Note: the PDK is modified. The flow below ran on ASAP7 with modified .lib files, in which the cells' delays, pin capacitances and power were randomly rescaled. The results are therefore not those of the original ASAP7. The other PDK files (.lef, .gds, wire RC) are unchanged.

**src/rtl/lsu_pkg.sv**
```systemverilog
// Shared definitions for the load/store unit: funct3 codes, FSM encoding, request legality check.
package lsu_pkg;

  localparam int unsigned DefaultAddrLimit = 404;

  localparam logic [2:0] F3_B  = 3'd0;
  localparam logic [2:0] F3_H  = 3'd1;
  localparam logic [2:0] F3_W  = 3'd2;
  localparam logic [2:0] F3_BU = 3'd4;
  localparam logic [2:0] F3_HU = 3'd5;

  typedef enum logic [2:0] {
    StIdle   = 3'd0,
    StLoad   = 3'd1,
    StStoreW = 3'd2,
    StRmwRd  = 3'd3,
    StRmwWr  = 3'd4
  } lsu_state_e;

  // Unsigned variants exist for loads only; stores reject funct3 4/5.
  function automatic logic lsu_req_err(logic we, logic [2:0] funct3, logic [31:0] addr,
                                       int unsigned limit);
    logic legal;
    logic misaligned;
    legal      = 1'b1;
    misaligned = 1'b0;
    case (funct3)
      F3_B:    ;
      F3_H:    misaligned = addr[0];
      F3_W:    misaligned = |addr[1:0];
      F3_BU:   legal = ~we;
      F3_HU: begin
        legal      = ~we;
        misaligned = addr[0];
      end
      default: legal = 1'b0;
    endcase
    return ~legal | misaligned | (addr >= limit);
  endfunction

endpackage

```
**src/rtl/lsu_lane_align.sv**
```systemverilog
// Little-endian lane handling: load extraction/extension and sub-word store merge.
module lsu_lane_align
  import lsu_pkg::*;
(
  input  logic [31:0] word_i,
  input  logic [31:0] old_i,
  input  logic [31:0] wdata_i,
  input  logic [2:0]  funct3_i,
  input  logic [1:0]  lane_i,
  output logic [31:0] load_data_o,
  output logic [31:0] merged_o
);

  logic [7:0]  byte_sel;
  logic [15:0] half_sel;

  always_comb begin
    byte_sel    = word_i[{lane_i, 3'b000} +: 8];
    half_sel    = lane_i[1] ? word_i[31:16] : word_i[15:0];
    load_data_o = '0;
    case (funct3_i)
      F3_B:    load_data_o = {{24{byte_sel[7]}}, byte_sel};
      F3_H:    load_data_o = {{16{half_sel[15]}}, half_sel};
      F3_W:    load_data_o = word_i;
      F3_BU:   load_data_o = {24'h0, byte_sel};
      F3_HU:   load_data_o = {16'h0, half_sel};
      default: load_data_o = '0;
    endcase
  end

  always_comb begin
    merged_o = old_i;
    case (funct3_i)
      F3_B:    merged_o[{lane_i, 3'b000} +: 8] = wdata_i[7:0];
      F3_H:    merged_o[{lane_i[1], 4'b0000} +: 16] = wdata_i[15:0];
      F3_W:    merged_o = wdata_i;
      default: ;
    endcase
  end

endmodule

```
**src/rtl/load_store_unit.sv**
```systemverilog
// Data-memory initiator: accepts RV32I load/store requests and issues word accesses,
// using read-modify-write for SB/SH. Memory controls are Moore outputs of the state register.
module load_store_unit
  import lsu_pkg::*;
#(
  parameter int unsigned ADDR_LIMIT = DefaultAddrLimit
) (
  input  logic        CLK,
  input  logic        RST_N,
  input  logic        req_valid,
  output logic        req_ready,
  input  logic        req_we,
  input  logic [2:0]  req_funct3,
  input  logic [31:0] req_addr,
  input  logic [31:0] req_wdata,
  output logic        rsp_valid,
  output logic [31:0] rsp_rdata,
  output logic        rsp_err,
  output logic        mem_RW,
  output logic [31:0] mem_ADDr,
  output logic [31:0] mem_Din,
  input  logic [31:0] mem_Dout
);

  lsu_state_e  state_q, state_d;
  logic        accept;
  logic        req_err;
  logic [2:0]  funct3_q;
  logic [31:0] addr_q;
  logic [31:0] wdata_q;
  logic [31:0] old_q;
  logic        rsp_valid_d, rsp_valid_q;
  logic        rsp_err_d, rsp_err_q;
  logic [31:0] rsp_rdata_d, rsp_rdata_q;
  logic [31:0] load_data;
  logic [31:0] merged;

  assign req_ready = (state_q == StIdle);
  assign accept    = req_valid & req_ready;
  assign req_err   = lsu_req_err(req_we, req_funct3, req_addr, ADDR_LIMIT);

  assign rsp_valid = rsp_valid_q;
  assign rsp_err   = rsp_err_q;
  assign rsp_rdata = rsp_rdata_q;

  lsu_lane_align u_lane_align (
    .word_i      (mem_Dout),
    .old_i       (old_q),
    .wdata_i     (wdata_q),
    .funct3_i    (funct3_q),
    .lane_i      (addr_q[1:0]),
    .load_data_o (load_data),
    .merged_o    (merged)
  );

  always_ff @(posedge CLK or negedge RST_N) begin
    if (!RST_N) begin
      state_q <= StIdle;
    end else begin
      state_q <= state_d;
    end
  end

  always_comb begin
    state_d = state_q;
    unique case (state_q)
      StIdle: begin
        if (accept && !req_err) begin
          if (!req_we) begin
            state_d = StLoad;
          end else if (req_funct3 == F3_W) begin
            state_d = StStoreW;
          end else begin
            state_d = StRmwRd;
          end
        end
      end
      StRmwRd:  state_d = StRmwWr;
      StLoad,
      StStoreW,
      StRmwWr:  state_d = StIdle;
      default:  state_d = StIdle;
    endcase
  end

  // Every response is registered so it lands while the FSM is already back in idle.
  always_comb begin
    mem_RW      = 1'b0;
    mem_ADDr    = '0;
    mem_Din     = '0;
    rsp_valid_d = 1'b0;
    rsp_err_d   = 1'b0;
    rsp_rdata_d = '0;
    unique case (state_q)
      StIdle: begin
        if (accept && req_err) begin
          rsp_valid_d = 1'b1;
          rsp_err_d   = 1'b1;
        end
      end
      StLoad: begin
        mem_ADDr    = {addr_q[31:2], 2'b00};
        rsp_valid_d = 1'b1;
        rsp_rdata_d = load_data;
      end
      StStoreW: begin
        mem_RW      = 1'b1;
        mem_ADDr    = {addr_q[31:2], 2'b00};
        mem_Din     = wdata_q;
        rsp_valid_d = 1'b1;
      end
      StRmwRd: begin
        mem_ADDr = {addr_q[31:2], 2'b00};
      end
      StRmwWr: begin
        mem_RW      = 1'b1;
        mem_ADDr    = {addr_q[31:2], 2'b00};
        mem_Din     = merged;
        rsp_valid_d = 1'b1;
      end
      default: ;
    endcase
  end

  always_ff @(posedge CLK or negedge RST_N) begin
    if (!RST_N) begin
      funct3_q    <= '0;
      addr_q      <= '0;
      wdata_q     <= '0;
      old_q       <= '0;
      rsp_valid_q <= 1'b0;
      rsp_err_q   <= 1'b0;
      rsp_rdata_q <= '0;
    end else begin
      if (accept) begin
        funct3_q <= req_funct3;
        addr_q   <= req_addr;
        wdata_q  <= req_wdata;
      end
      if (state_q == StRmwRd) begin
        old_q <= mem_Dout;
      end
      rsp_valid_q <= rsp_valid_d;
      rsp_err_q   <= rsp_err_d;
      rsp_rdata_q <= rsp_rdata_d;
    end
  end

endmodule

```
**config.mk**
```make
export PLATFORM = asap7
export DESIGN_NAME = load_store_unit
export DESIGN_NICKNAME = d
export VERILOG_FILES = /design/src/rtl/lsu_pkg.sv /design/src/rtl/lsu_lane_align.sv /design/src/rtl/load_store_unit.sv
export SDC_FILE = /design/constraint.sdc
export NUM_CORES = 1
export LEC_CHECK = 0
export BC_NLDM_LIB_FILES = /design/modified/asap7sc7p5t_AO_RVT_FF_nldm_211120.lib /design/modified/asap7sc7p5t_INVBUF_RVT_FF_nldm_220122.lib /design/modified/asap7sc7p5t_OA_RVT_FF_nldm_211120.lib /design/modified/asap7sc7p5t_SIMPLE_RVT_FF_nldm_211120.lib /design/modified/asap7sc7p5t_SEQ_RVT_FF_nldm_220123.lib
export BUFFER_PORTS_ARGS = -buffer_cell BUFx2_ASAP7_75t_R
export CAP_MARGIN = 20
export CORE_MARGIN = 0.5
export CORE_UTILIZATION = 51
export CORNER = BC
export CTS_CLUSTER_SIZE = 10
export DETAILED_ROUTE_END_ITERATION = 10
export GPL_TIMING_DRIVEN = 0
export HOLD_SLACK_MARGIN = 3.0
export MAX_ROUTING_LAYER = M5
export PLACE_DENSITY = 0.78
export SLEW_MARGIN = 20
export SYNTH_ARGS = -nofsm -noshare
export SYNTH_HDL_FRONTEND = slang
export SYNTH_SLANG_ARGS = --single-unit
```
**constraint.sdc**
```tcl
# times in ps, capacitances in fF
create_clock -name CLK -period 160 [get_ports CLK]
set_input_delay 32 -clock CLK [delete_from_list [all_inputs] [get_ports CLK]]
set_output_delay 32 -clock CLK [all_outputs]
set_load 2 [all_outputs]
```
**asap7_excerpts/config.mk**
```make
# Some lines of asap7/config.mk
# A value set with ?= is a default, which the design's own settings replace.
export DONT_USE_CELLS          = *x1p*_ASAP7* *xp*_ASAP7*
export DONT_USE_CELLS          += SDF* ICG*
export MIN_ROUTING_LAYER       ?= M2
export MIN_CLK_ROUTING_LAYER   ?= M4
export MAX_ROUTING_LAYER       ?= M7
```
**asap7_excerpts/tech.lef**
```lef
# Some lines of asap7/lef/asap7_tech_1x_201209.lef
LAYER M2
  TYPE ROUTING ;
  DIRECTION HORIZONTAL ;
  WIDTH 0.018 ;
  PITCH 0.045 0.036 ;
END M2
LAYER M3
  TYPE ROUTING ;
  DIRECTION VERTICAL ;
  PITCH 0.036 ;
  WIDTH 0.018 ;
END M3
LAYER M4
  TYPE ROUTING ;
  DIRECTION HORIZONTAL ;
  PITCH 0.048 ;
  WIDTH 0.024 ;
END M4
LAYER M5
  TYPE ROUTING ;
  DIRECTION VERTICAL ;
  PITCH 0.048 ;
  WIDTH 0.024 ;
END M5
LAYER M6
  TYPE ROUTING ;
  DIRECTION HORIZONTAL ;
  PITCH 0.064 ;
  WIDTH 0.032 ;
END M6
LAYER M7
  TYPE ROUTING ;
  DIRECTION VERTICAL ;
  PITCH 0.064 ;
  WIDTH 0.032 ;
  TYPE ROUTING ;
  DIRECTION VERTICAL ;
END M7
# Some lines of asap7/lef/asap7sc7p5t_28_R_1x_220121a.lef
SITE asap7sc7p5t
  CLASS CORE ;
  SIZE 0.054 BY 0.270 ;
END asap7sc7p5t
```
**asap7_excerpts/setRC.tcl**
```tcl
# Some lines of asap7/setRC.tcl
# kohm/um and fF/um, for estimates until the routed wires are extracted.
set_layer_rc -layer M2 -resistance 4.62311E-02 -capacitance 1.84542E-01
set_layer_rc -layer M3 -resistance 3.63251E-02 -capacitance 1.53955E-01
set_layer_rc -layer M4 -resistance 2.03083E-02 -capacitance 1.89434E-01
set_layer_rc -layer M5 -resistance 1.93005E-02 -capacitance 1.71593E-01
set_layer_rc -layer M6 -resistance 1.18619E-02 -capacitance 1.76146E-01
set_layer_rc -layer M7 -resistance 1.25311E-02 -capacitance 1.47030E-01
set_wire_rc -signal -resistance 3.23151E-02 -capacitance 1.73323E-01
set_wire_rc -clock -resistance 5.13971E-02 -capacitance 1.44549E-01
```
**asap7_excerpts/modified/cells.lib**
```liberty
/* modified .lib: these are not the original PDK's values */
/* An excerpt, not the whole library; the values are the modified ones that the flow read. It holds,
   for a selection of cell families, the type with the most instances after synthesis. It also
   covers part of the worst setup path after synthesis. Some of that path's arcs have their delay
   table, with only the index points near the path's slews and loads. Of an arc's conditions, only
   those that set its delay on the path are kept. The other tables are samples, cut to their first
   index points. All files have the units and conditions of the first. Everything else is left out.
   */
/* /design/modified/asap7sc7p5t_AO_RVT_FF_nldm_211120.lib (modified) */
library (asap7sc7p5t_AO_RVT_FF_nldm_211120) {
  delay_model : table_lookup;
  capacitive_load_unit (1,ff);
  leakage_power_unit : "1pW";
  time_unit : "1ps";
  voltage_unit : "1V";
  nom_voltage : 0.77;
  lu_table_template (delay_template_7x7_x1) {
    variable_1 : input_net_transition;
    variable_2 : total_output_net_capacitance;
  }
  power_lut_template (power_template_7x7_x1) {
    variable_1 : input_transition_time;
    variable_2 : total_output_net_capacitance;
  }
  cell (AO21x1_ASAP7_75t_R) {
    area : 0.08748;
    leakage_power () {
      value : 35.2665;
    }
    pin (Y) {
      direction : output;
      function : "(A1 * A2) + (B)";
      max_capacitance : 46.08;
      timing () {
        related_pin : "B";
        timing_sense : positive_unate;
        timing_type : combinational;
        when : "(!A1 * A2)";
        cell_fall (delay_template_7x7_x1) {
          index_1 ("5, 10");
          index_2 ("1.44, 2.88");
          values ( \
            "10.3013, 12.5768", \
            "10.9712, 13.24" \
          );
        }
      }
      internal_power () {
        related_pin : "B";
        when : "(!A1 * !A2)";
        rise_power (power_template_7x7_x1) {
          index_1 ("5, 10");
          index_2 ("0.72, 1.44, 2.88");
          values ( \
            "0.0921766, 0.096513, 0.100274", \
            "0.0877507, 0.091319, 0.0952114" \
          );
        }
      }
    }
    pin (A1) {
      direction : input;
      capacitance : 0.452606;
    }
    pin (A2) {
      direction : input;
      capacitance : 0.462946;
    }
    pin (B) {
      direction : input;
      capacitance : 0.463158;
    }
  }
}
/* /design/modified/asap7sc7p5t_INVBUF_RVT_FF_nldm_220122.lib (modified) */
library (asap7sc7p5t_INVBUF_RVT_FF_nldm_211120) {
  lu_table_template (delay_template_7x7_x1) {
    variable_1 : input_net_transition;
    variable_2 : total_output_net_capacitance;
  }
  cell (BUFx2_ASAP7_75t_R) {
    area : 0.0729;
    leakage_power () {
      value : 67.8433;
    }
    pin (Y) {
      direction : output;
      function : "A";
      max_capacitance : 92.16;
    }
    pin (A) {
      direction : input;
      capacitance : 0.444322;
    }
  }
  cell (BUFx3_ASAP7_75t_R) {
    area : 0.08748;
    pin (Y) {
      direction : output;
      function : "A";
      max_capacitance : 92.16;
      timing () {
        related_pin : "A";
        timing_sense : positive_unate;
        timing_type : combinational;
        cell_rise (delay_template_7x7_x1) {
          index_1 ("5, 10");
          index_2 ("2.88, 5.76, 11.52");
          values ( \
            "9.68761, 11.803, 15.6827", \
            "10.7876, 12.895, 16.7692" \
          );
        }
      }
    }
    pin (A) {
      direction : input;
      capacitance : 0.534005;
    }
  }
  cell (INVx1_ASAP7_75t_R) {
    area : 0.04374;
    leakage_power () {
      value : 21.8529;
    }
    pin (Y) {
      direction : output;
      function : "!A";
      max_capacitance : 46.08;
      timing () {
        related_pin : "A";
        timing_sense : negative_unate;
        timing_type : combinational;
        cell_rise (delay_template_7x7_x1) {
          index_1 ("5, 10");
          index_2 ("0.72, 1.44, 2.88");
          values ( \
            "5.14806, 7.10554, 10.9386", \
            "6.61307, 8.77241, 12.5882" \
          );
        }
      }
    }
    pin (A) {
      direction : input;
      capacitance : 0.492276;
    }
  }
}
/* /design/modified/asap7sc7p5t_OA_RVT_FF_nldm_211120.lib (modified) */
library (asap7sc7p5t_OA_RVT_FF_nldm_211120) {
  lu_table_template (delay_template_7x7_x1) {
    variable_1 : input_net_transition;
    variable_2 : total_output_net_capacitance;
  }
  cell (OA21x2_ASAP7_75t_R) {
    area : 0.10206;
    leakage_power () {
      value : 56.8286;
    }
    pin (Y) {
      direction : output;
      function : "(A1 * B) + (A2 * B)";
      max_capacitance : 92.16;
    }
    pin (A1) {
      direction : input;
      capacitance : 0.476135;
    }
    pin (A2) {
      direction : input;
      capacitance : 0.499337;
    }
    pin (B) {
      direction : input;
      capacitance : 0.489967;
    }
  }
  cell (OAI22x1_ASAP7_75t_R) {
    area : 0.1458;
    pin (Y) {
      direction : output;
      function : "(!A1 * !A2) + (!B1 * !B2)";
      max_capacitance : 46.08;
      timing () {
        related_pin : "A1";
        timing_sense : negative_unate;
        timing_type : combinational;
        when : "(!A2 * B1 * !B2)";
        cell_fall (delay_template_7x7_x1) {
          index_1 ("5, 10, 20, 40");
          index_2 ("0.72, 1.44, 2.88");
          values ( \
            "4.81168, 5.79479, 7.71949", \
            "5.79947, 6.79153, 8.71398", \
            "7.31531, 8.55756, 10.7259", \
            "9.27696, 10.8695, 13.7361" \
          );
        }
      }
    }
    pin (A1) {
      direction : input;
      capacitance : 0.922183;
    }
    pin (A2) {
      direction : input;
      capacitance : 1.0281;
    }
    pin (B1) {
      direction : input;
      capacitance : 0.85038;
    }
    pin (B2) {
      direction : input;
      capacitance : 0.96193;
    }
  }
}
/* /design/modified/asap7sc7p5t_SIMPLE_RVT_FF_nldm_211120.lib (modified) */
library (asap7sc7p5t_SIMPLE_RVT_FF_nldm_250407) {
  lu_table_template (delay_template_7x7) {
    variable_1 : input_net_transition;
    variable_2 : total_output_net_capacitance;
  }
  power_lut_template (power_template_7x7) {
    variable_1 : input_transition_time;
    variable_2 : total_output_net_capacitance;
  }
  cell (AND2x2_ASAP7_75t_R) {
    area : 0.08748;
    cell_leakage_power : 39.2975;
    leakage_power () {
      value : 39.2975;
    }
    pin (Y) {
      direction : output;
      function : "(A * B)";
      max_capacitance : 92.16;
      timing () {
        related_pin : "A";
        timing_sense : positive_unate;
        timing_type : combinational;
        cell_rise (delay_template_7x7) {
          index_1 ("5, 10, 20");
          index_2 ("1.44, 2.88, 5.76");
          values ( \
            "9.52887, 11.1605, 13.9751", \
            "10.1649, 11.795, 14.6058", \
            "11.3, 12.9387, 15.7579" \
          );
        }
      }
    }
    pin (A) {
      direction : input;
      capacitance : 0.458077;
    }
    pin (B) {
      direction : input;
      capacitance : 0.467379;
    }
  }
  cell (MAJx2_ASAP7_75t_R) {
    area : 0.13122;
    cell_leakage_power : 105.906;
    leakage_power () {
      value : 105.906;
    }
    pin (Y) {
      direction : output;
      function : "(A * B) + (A * C) + (B * C)";
      max_capacitance : 92.16;
      timing () {
        related_pin : "A";
        timing_sense : positive_unate;
        timing_type : combinational;
        cell_rise (delay_template_7x7) {
          index_1 ("5, 10");
          index_2 ("1.44, 2.88");
          values ( \
            "11.3871, 13.1489", \
            "12.3768, 14.1358" \
          );
        }
      }
    }
    pin (A) {
      direction : input;
      capacitance : 0.613883;
    }
    pin (B) {
      direction : input;
      capacitance : 1.16315;
    }
    pin (C) {
      direction : input;
      capacitance : 1.00167;
    }
  }
  cell (NAND2x1_ASAP7_75t_R) {
    area : 0.08748;
    cell_leakage_power : 43.8137;
    leakage_power () {
      value : 43.8137;
    }
    pin (Y) {
      direction : output;
      function : "(!A) + (!B)";
      max_capacitance : 46.08;
      timing () {
        related_pin : "A";
        timing_sense : negative_unate;
        timing_type : combinational;
        cell_rise (delay_template_7x7) {
          index_1 ("20, 40, 80");
          index_2 ("1.44, 2.88, 5.76");
          values ( \
            "15.2785, 19.5146, 27.51", \
            "20.3555, 25.8749, 34.8296", \
            "27.7339, 35.0034, 46.713" \
          );
        }
      }
    }
    pin (A) {
      direction : input;
      capacitance : 0.863184;
    }
    pin (B) {
      direction : input;
      capacitance : 0.86444;
    }
  }
  cell (NOR2x1_ASAP7_75t_R) {
    area : 0.08748;
    cell_leakage_power : 22.4777;
    leakage_power () {
      value : 22.4777;
    }
    pin (Y) {
      direction : output;
      function : "(!A * !B)";
      max_capacitance : 46.08;
      timing () {
        related_pin : "A";
        timing_sense : negative_unate;
        timing_type : combinational;
        cell_rise (delay_template_7x7) {
          index_1 ("5, 10, 20");
          index_2 ("0.72, 1.44, 2.88");
          values ( \
            "4.32459, 5.52863, 7.88357", \
            "5.10138, 6.34385, 8.71057", \
            "6.10214, 7.5835, 10.2133" \
          );
        }
      }
      internal_power () {
        related_pin : "B";
        rise_power (power_template_7x7) {
          index_1 ("5, 10, 20");
          index_2 ("0.72, 1.44, 2.88");
          values ( \
            "0.489533, 0.500846, 0.509945", \
            "0.476955, 0.486336, 0.4987", \
            "0.474732, 0.479492, 0.487377" \
          );
        }
      }
    }
    pin (A) {
      direction : input;
      capacitance : 0.99139;
    }
    pin (B) {
      direction : input;
      capacitance : 1.00481;
    }
  }
  cell (OR2x2_ASAP7_75t_R) {
    area : 0.08748;
    pin (Y) {
      direction : output;
      function : "(A) + (B)";
      max_capacitance : 92.16;
      timing () {
        related_pin : "B";
        timing_sense : positive_unate;
        timing_type : combinational;
        cell_rise (delay_template_7x7) {
          index_1 ("20, 40");
          index_2 ("1.44, 2.88");
          values ( \
            "10.6916, 12.0973", \
            "13.0099, 14.4536" \
          );
        }
      }
    }
    pin (A) {
      direction : input;
      capacitance : 0.476519;
    }
    pin (B) {
      direction : input;
      capacitance : 0.474795;
    }
  }
  cell (OR4x1_ASAP7_75t_R) {
    area : 0.10206;
    cell_leakage_power : 45.7544;
    leakage_power () {
      value : 45.7544;
    }
    pin (Y) {
      direction : output;
      function : "(A) + (B) + (C) + (D)";
      max_capacitance : 46.08;
    }
    pin (A) {
      direction : input;
      capacitance : 0.545252;
    }
    pin (B) {
      direction : input;
      capacitance : 0.509325;
    }
    pin (C) {
      direction : input;
      capacitance : 0.508237;
    }
    pin (D) {
      direction : input;
      capacitance : 0.523268;
    }
  }
  cell (TIEHIx1_ASAP7_75t_R) {
    area : 0.04374;
    cell_leakage_power : 0.492962;
    leakage_power () {
      value : 0.492962;
    }
    pin (H) {
      direction : output;
      function : "1";
    }
  }
  cell (XNOR2x2_ASAP7_75t_R) {
    area : 0.16038;
    cell_leakage_power : 78.7262;
    leakage_power () {
      value : 78.7262;
    }
    pin (Y) {
      direction : output;
      function : "(A * B) + (!A * !B)";
      max_capacitance : 92.16;
      timing () {
        related_pin : "A";
        timing_sense : non_unate;
        timing_type : combinational;
        cell_rise (delay_template_7x7) {
          index_1 ("5, 10");
          index_2 ("1.44, 2.88, 5.76");
          values ( \
            "15.1368, 16.792, 19.7637", \
            "15.9802, 17.6394, 20.608" \
          );
        }
      }
    }
    pin (A) {
      direction : input;
      capacitance : 0.865792;
    }
    pin (B) {
      direction : input;
      capacitance : 0.811472;
    }
  }
}
/* /design/modified/asap7sc7p5t_SEQ_RVT_FF_nldm_220123.lib (modified) */
library (asap7sc7p5t_SEQ_RVT_FF_nldm_220123) {
  lu_table_template (delay_template_7x7) {
    variable_1 : input_net_transition;
    variable_2 : total_output_net_capacitance;
  }
  power_lut_template (passive_power_template_7x1) {
    variable_1 : input_transition_time;
  }
  cell (DFFASRHQNx1_ASAP7_75t_R) {
    area : 0.37908;
    leakage_power () {
      value : 99.1489;
    }
    pin (QN) {
      direction : output;
      function : "IQN";
      max_capacitance : 46.08;
      timing () {
        related_pin : "CLK";
        timing_sense : non_unate;
        timing_type : rising_edge;
        cell_fall (delay_template_7x7) {
          index_1 ("5, 10, 20");
          index_2 ("2.88, 5.76");
          values ( \
            "42.5485, 51.3148", \
            "43.948, 52.7117", \
            "46.5002, 55.2643" \
          );
        }
      }
    }
    pin (CLK) {
      direction : input;
      capacitance : 0.4629;
      internal_power () {
        when : "(!D * !RESETN * !SETN * !QN)";
        rise_power (passive_power_template_7x1) {
          index_1 ("5, 10, 20");
          values ( \
            "0.20739, 0.204389, 0.201483" \
          );
        }
      }
    }
    pin (D) {
      direction : input;
      capacitance : 0.573555;
    }
    pin (RESETN) {
      direction : input;
      capacitance : 0.738676;
    }
    pin (SETN) {
      direction : input;
      capacitance : 1.0713;
    }
    ff (IQN,IQNN) {
      clear : "!SETN";
      clocked_on : "CLK";
      next_state : "!D";
      preset : "!RESETN";
    }
  }
}
```
Results with the modified .lib:
# Word-level counts from Yosys, hierarchy flattened
# Index checks and enable logic that the tools add are counted.
# op_classes
n_addsub	2
multipliers	0
div_mod_pow	0
magnitude_cmp	1
n_eq_ne	13
shifts	5
mux	18
bitwise	5
n_reduce_logical	13
# op_table
op	n
one-hot mux 32 bit (5 select lines)	1
one-hot mux 32 bit (3 select lines)	1
bitwise mux 32 bit	2
2-to-1 mux 32 bit	2
one-hot mux 32 bit (2 select lines)	1
greater-or-equal comparator 32 x 9 -> 1 bit (second input constant)	1
variable shift 16 x 7 -> 32 bit (first input constant)	1
variable shift 8 x 7 -> 32 bit (first input constant)	1
variable part select 16 x 7 -> 32 bit	1
variable part select 32 x 6 -> 8 bit	1
variable part select 8 x 7 -> 32 bit	1
2-to-1 mux 16 bit	1
equality test 3 bit (second input constant)	5
negation 5 -> 7 bit	2
equality test 3 x 2 -> 1 bit (second input constant)	4
equality test 3 x 1 -> 1 bit (second input constant)	3
logical NOT 3 bit	3
OR reduction 2 bit	4
one-hot mux 1 bit (2 select lines)	3
one-hot mux 3 bit (2 select lines)	1
OR reduction 3 bit	2
2-to-1 mux 1 bit	4
OR reduction 4 bit	1
2-to-1 mux 3 bit	1
other kinds (7)	10
# word_totals
ff_bits	136
latchBits	0
ram_bits	0
rom_bits	0
input_bits	103
output_inout_bits	100
elab_cells	65
mem_count	0

# Longest topological paths before layout
# logic_depth
word_depth	10
mapped_depth	8
depth_no_buf	5

# Modules after synthesis
# From an unflattened synthesis, not the netlist that was laid out.
# unflattened
hier_cells	803
hier_area_um2	110.269
# modules_own_cells
mod	n_inst	cells_each	area_per_inst_um2	seq_area_each_um2
load_store_unit	1	646	91.767	51.555
lsu_lane_align	1	157	18.502	0.000

# Worst setup path before layout
# OpenSTA, ideal clock, no wires.
# synth_path
kind	reg2out
start	reg state_q[1]
end	out mem_Din[30]
arrival_time_ps	119.7
required_time_ps	128.0
setup_slack_ps	8.3
stages_incl_launch_ff	7
path_buffers	2
path_cell_list	DFFASRHQNx1 > NAND2x1 > OR2x2 > BUFx3 > BUFx3 > OAI22x1 > AO21x1
# synth_via
elab_chain_cells	2
word_cells_on_any_way	3
cone_classes	2 x eq/ne; 1 x mux
# synth_rtl
item	line_no	text
start, declared	load_store_unit.sv:25	lsu_state_e state_q, state_d;
start signal, assigned	load_store_unit.sv:58	state_q <= StIdle;
start signal, assigned	load_store_unit.sv:60	state_q <= state_d;
equality test 3 bit or equality test 3 x 2 -> 1 bit (tied branches)	load_store_unit.sv:94	unique case (state_q)
one-hot mux 32 bit (2 select lines) *	load_store_unit.sv:94	
end, declared	load_store_unit.sv:21	output logic [31:0] mem_Din,
# Mark *: on every way between the ends. The rest lies on a longest branch, timed or not.

# Worst setup path in the final report
# layout_path
start	reg funct3_q[0]
end	out mem_Din[26]
# layout_via
elab_chain_cells	3
word_cells_on_any_way	5
cone_classes	2 x eq/ne; 2 x mux; 1 x reduce/logical
# layout_rtl
item	line_no	text
start, declared	load_store_unit.sv:28	logic [2:0] funct3_q;
start signal, assigned	load_store_unit.sv:136	funct3_q <= req_funct3;
equality test 3 x 2 -> 1 bit (tied with other cells)	lsu_lane_align.sv:33	case (funct3_i)
one-hot mux 32 bit (3 select lines) *	lsu_lane_align.sv:33	
one-hot mux 32 bit (2 select lines) *	load_store_unit.sv:94	
# Marks and branches as above.

# Use of the excerpt's cells after synthesis
# synth_cells_by_type
cell_type	n	area_um2
DFFASRHQNx1	136	51.555
NOR2x1	122	10.673
AO21x1	99	8.661
INVx1	65	2.843
OA21x2	41	4.184
AND2x2	30	2.624
BUFx2	26	1.895
OAI22x1	17	2.479
BUFx3	14	1.225
OR4x1	10	1.021
NAND2x1	9	0.787
OR2x2	5	0.437
XNOR2x2	1	0.160
MAJx2	1	0.131
TIEHIx1	1	0.044
types not in the excerpt (22)	135	16.534
all cells	712	105.253

# Cell delays on the worst setup path before layout
# OpenSTA, ideal clock, no wires.
# synth_launch
kind	reg2out
launch_clk_at_ps	0.0
# synth_path_arcs
cell_type	pins	edge_in_out	input_slew_ps	fanout	load_cap_fF	cell_delay_ps
DFFASRHQNx1	CLK->QN	rise->fall	0.0	6	3.97	44.5
NAND2x1	A->Y	fall->rise	29.1	3	2.29	20.4
OR2x2	B->Y	rise->rise	24.2	2	1.03	10.8
BUFx3	A->Y	rise->rise	4.3	10	4.81	10.9
BUFx3	A->Y	rise->rise	9.3	10	9.42	15.2
OAI22x1	A1->Y	rise->fall	15.9	1	0.46	6.3
AO21x1	B->Y	fall->fall	8.0	1	2.00	11.6
# synth_path_end
arrival_time_ps	119.7
required_time_ps	128.0
setup_slack_ps	8.3

Results with the modified .lib:
==> results <==
- The number of pins exceeding their max-slew limit in the final report is 0.
- The detail route stage leaves a number of antenna-violating nets equal to 0.
- For this run, the detailed router's first-pass iteration total came to 4.
- DFFASRHQNx1_ASAP7_75t_R takes more of the synthesized area than any other cell.
- Entering global routing, the biggest net connects 70 pins.
- The total of max-cap violations is 0.
- Routability-driven placement finished with a final weighted congestion of between 0.6 and 0.7.
- The synthesized design contains between 100 and 150 register bits.
- Derived from the worst setup path, the maximum achievable clock frequency is ~5000 MHz.
- Once layout is done, the placed cells without fillers occupy 149.9 um^2.
- The clock latency on the worst-skew pair is 40 ps.
- The top-area cell type share of the netlist area is 0.4898.
- The number of hold violations in the final report is 0.
- For the final routed database, the setup TNS stands at -2073 ps.
- The ratio of cells with drive above 1 in the final layout is 0.4750.
- DFFASRHQNx1_ASAP7_75t_R is the most common cell in the netlist.
- The arrival time reported for the critical path endpoint is around 170 ps.
- TritonCTS created 17 clock buffers.
- The tightest slew margin relative to the limit is 0.5739.
- The global-route usage over all layers is 0.1841.
- Detailed routing inserted a total of a little under 9,000 vias.
- The cell area that synthesis handed to floorplanning was 105.3 um^2.
- From synthesis to final layout, the design area changed by 42.46%.
- The boundary pin count is 203.
- Dividing the final minimum period by the clock period gives 1.259.
- After layout, the worst setup slack is -41.38 ps.
- The post-synthesis cell count is 712.
- The die outline width is 15.37 um.
- The clock transition at the registers of the reported paths is between 8 and 9 ps.
- The via count of the first global-routing pass came to a little over 8,000.
- The first routing iteration left 263 violations.
- The number of warnings reported in the yosys synthesis log is 1.
- Overall power consumption after layout is estimated at around 2.1 mW.
- The first global-routing pass estimated 4104 um of wire.
- The part of the Yosys area used for sequential elements is 0.4898.
- The leakage power is ~54 nW.
- In this run the worst path has a maximum fanout of 8.
- The total inserted antenna cells is 0.
- In the synthesized netlist the async set-or-reset flop fraction comes to 1.000.
- For this run, the post-layout net count is roughly 1,300.
- The final reports fail on negative setup slack.
- The clock drives 136 sinks.
- In this run the worst hold path is classified as input port to flip-flop.
- The synthesized area divided by synthesized cell count is about 0.15 um^2.
- The die covers about 240 um^2.
- The final period demand of the worst path is roughly 200 ps.
- Across the VDD grid, the largest voltage drop is 5881 uV.
- The critical setup path kind is flip-flop to output pin.
- CTS built an H-tree with a depth of 4.
- After detailed routing, the number of vias per cell comes to 6.821.
- The endpoint type of the worst setup path is an output pin.
- The die outline height is roughly 15 um.
- Counting distinct cell types in the post-synthesis netlist gives 37.
- For the pin with the worst max-slew slack, the measured transition is about 140 ps.
- The number of DRC violations after detailed routing is 0.
- In this run the cell area measured after placement is 129.5 um^2.
- TritonCTS built the clock tree.
- The minimum setup slack after placement is -15.46 ps.
- The run finished, with violations left.
- The tree is rooted in a BUFx4_ASAP7_75t_R.
- Setup repair after global routing could not meet its margin everywhere.
- The final core area utilization is 0.7322.
- STA classifies the critical path startpoint as a flip-flop.
- The number of rows created at floorplan is 53.
- The number of input and output port buffers inserted is 200.
- Detailed placement finished with a half-perimeter wire length of between 1500 and 2000 um.
- The initial core utilization is 0.5140.
- For the final database, setup skew stands at 1.766 ps.
- For this run, the leading register cell type out of synthesis is DFFASRHQNx1_ASAP7_75t_R.
- In the synthesized netlist, the cells that appear most often are DFFASRHQNx1_ASAP7_75t_R (136), NOR2x1_ASAP7_75t_R (122), AO21x1_ASAP7_75t_R (99).
- The data required time at the worst endpoint is roughly 130 ps.
- For this design the ratio of total power to cell area is 14,110 mW/mm^2.
- Setup violations remaining at the end of the flow were counted as 63.
- The clock passes through at most 2 buffers.
- The core region is 204.8 um^2.
- The remaining global-route overflow is 0.
- By area the synthesized netlist is led by DFFASRHQNx1_ASAP7_75t_R (49%), NOR2x1_ASAP7_75t_R (10%), AO21x1_ASAP7_75t_R (8.2%).
- After detailed routing, the average wire length per cell comes to 2.138 um.
- The final layout contains routed wiring with a total length of 2792 um.
==> cell families after synthesis <==
kind of cell	synth area share
buffers and inverters	0.08007
AO/OA/AOI/OAI	0.2473
flip-flops	0.4898
AND/OR/NAND/NOR	0.1792
other	0.0008311
XOR/XNOR	0.001524
adder cells (fa/ha/maj)	0.001247
==> sequential cells by signal (all words and copies together), names as in the netlist <==
register	flops
addr_q	32
funct3_q	3
old_q	32
rsp_err	1
rsp_rdata	32
rsp_valid	1
state_q	3
wdata_q	32
==> layout make-up <==
class                           instances  area (um^2)
Fill cell                             976        54.84
Clock buffer                           22        3.878
Timing Repair Buffer                  331        29.10
Clock inverter                         10       0.8019
Tie cell                              138        6.036
Sequential cell                       136        51.55
Multi-Input combinational cell        452        47.37
Buffer                                 45        5.161
Inverter                               66        2.945
Tap cell                              106        3.091
==> what timing repair did <==
action,4_1_cts,5_1_grt
gates resized for setup,132,48
hold endpoints to repair,113,5
gates cloned,3,0
pin swaps,34,12
endpoints found under the setup margin,64,64
setup buffers,26,5
hold buffers,94,5
==> per-stage QoR <==
stage | instances | hold slack (ps)
floorplan | 848 | 16.62
global placement | 1154 | 37.26
detailed placement | 1156 | 25.31
CTS | 1301 | 3.040
global route | 1306 | 3.257
finish | 1306 | 5.162
==> metal layers <==
metal  GRT usage  wire length [um]  up-vias
M1             -                 -     3249
M2        0.3366               896     4679
M3        0.2842              1402      817
M4       0.03462               366      163
M5       0.03979               128        0
M6             -                 0        0
M7             -                 0        -
==> layout by cell type, fill, tap and decap left out, drive strengths merged, types with 2 or more instances in the layout <==
| cell type | n |
|---|---|
| AND2 | 31 |
| AND3 | 26 |
| AO21 | 109 |
| AO22 | 8 |
| AO221 | 5 |
| AO32 | 19 |
| AOI21 | 3 |
| BUF | 398 |
| DFFASRHQN | 136 |
| INV | 76 |
| NAND2 | 11 |
| NOR2 | 122 |
| OA21 | 41 |
| OA211 | 5 |
| OA22 | 15 |
| OA222 | 8 |
| OAI21 | 8 |
| OAI22 | 17 |
| OR2 | 5 |
| OR3 | 3 |
| OR4 | 11 |
| TIEHI | 136 |
| TIELO | 2 |
==> power by group <==
part	internal, mW	switching [mW]
Clock	0.562	0.468
Combinational	0.214	0.233
Sequential	0.572	0.0669
==> final timing paths <==
kind / from / end / slack, ps / depth (start not counted)
min reg2reg: wdata_q[21] / wdata_q[21] / 38 / 2
max reg2reg: funct3_q[0] / rsp_rdata[30] / 5 / 9
max: funct3_q[0] / mem_Din[26] / -41 / 7
min in group asynchronous: RST_N / addr_q[13] / 10 / 4
max in group asynchronous: RST_N / old_q[24] / 100 / 4
min: req_wdata[14] / wdata_q[14] / 5 / 3
==> critical path, stage by stage, from the launching register on <==
cell                     delay [ps]
DFFASRHQNx1_ASAP7_75t_R          43
BUFx6f_ASAP7_75t_R               14
BUFx12f_ASAP7_75t_R               8
OR4x2_ASAP7_75t_R                22
OA222x2_ASAP7_75t_R              16
OA22x2_ASAP7_75t_R               12
OAI21x1_ASAP7_75t_R               3
BUFx3_ASAP7_75t_R                10
(Power assumes the default switching activity.)
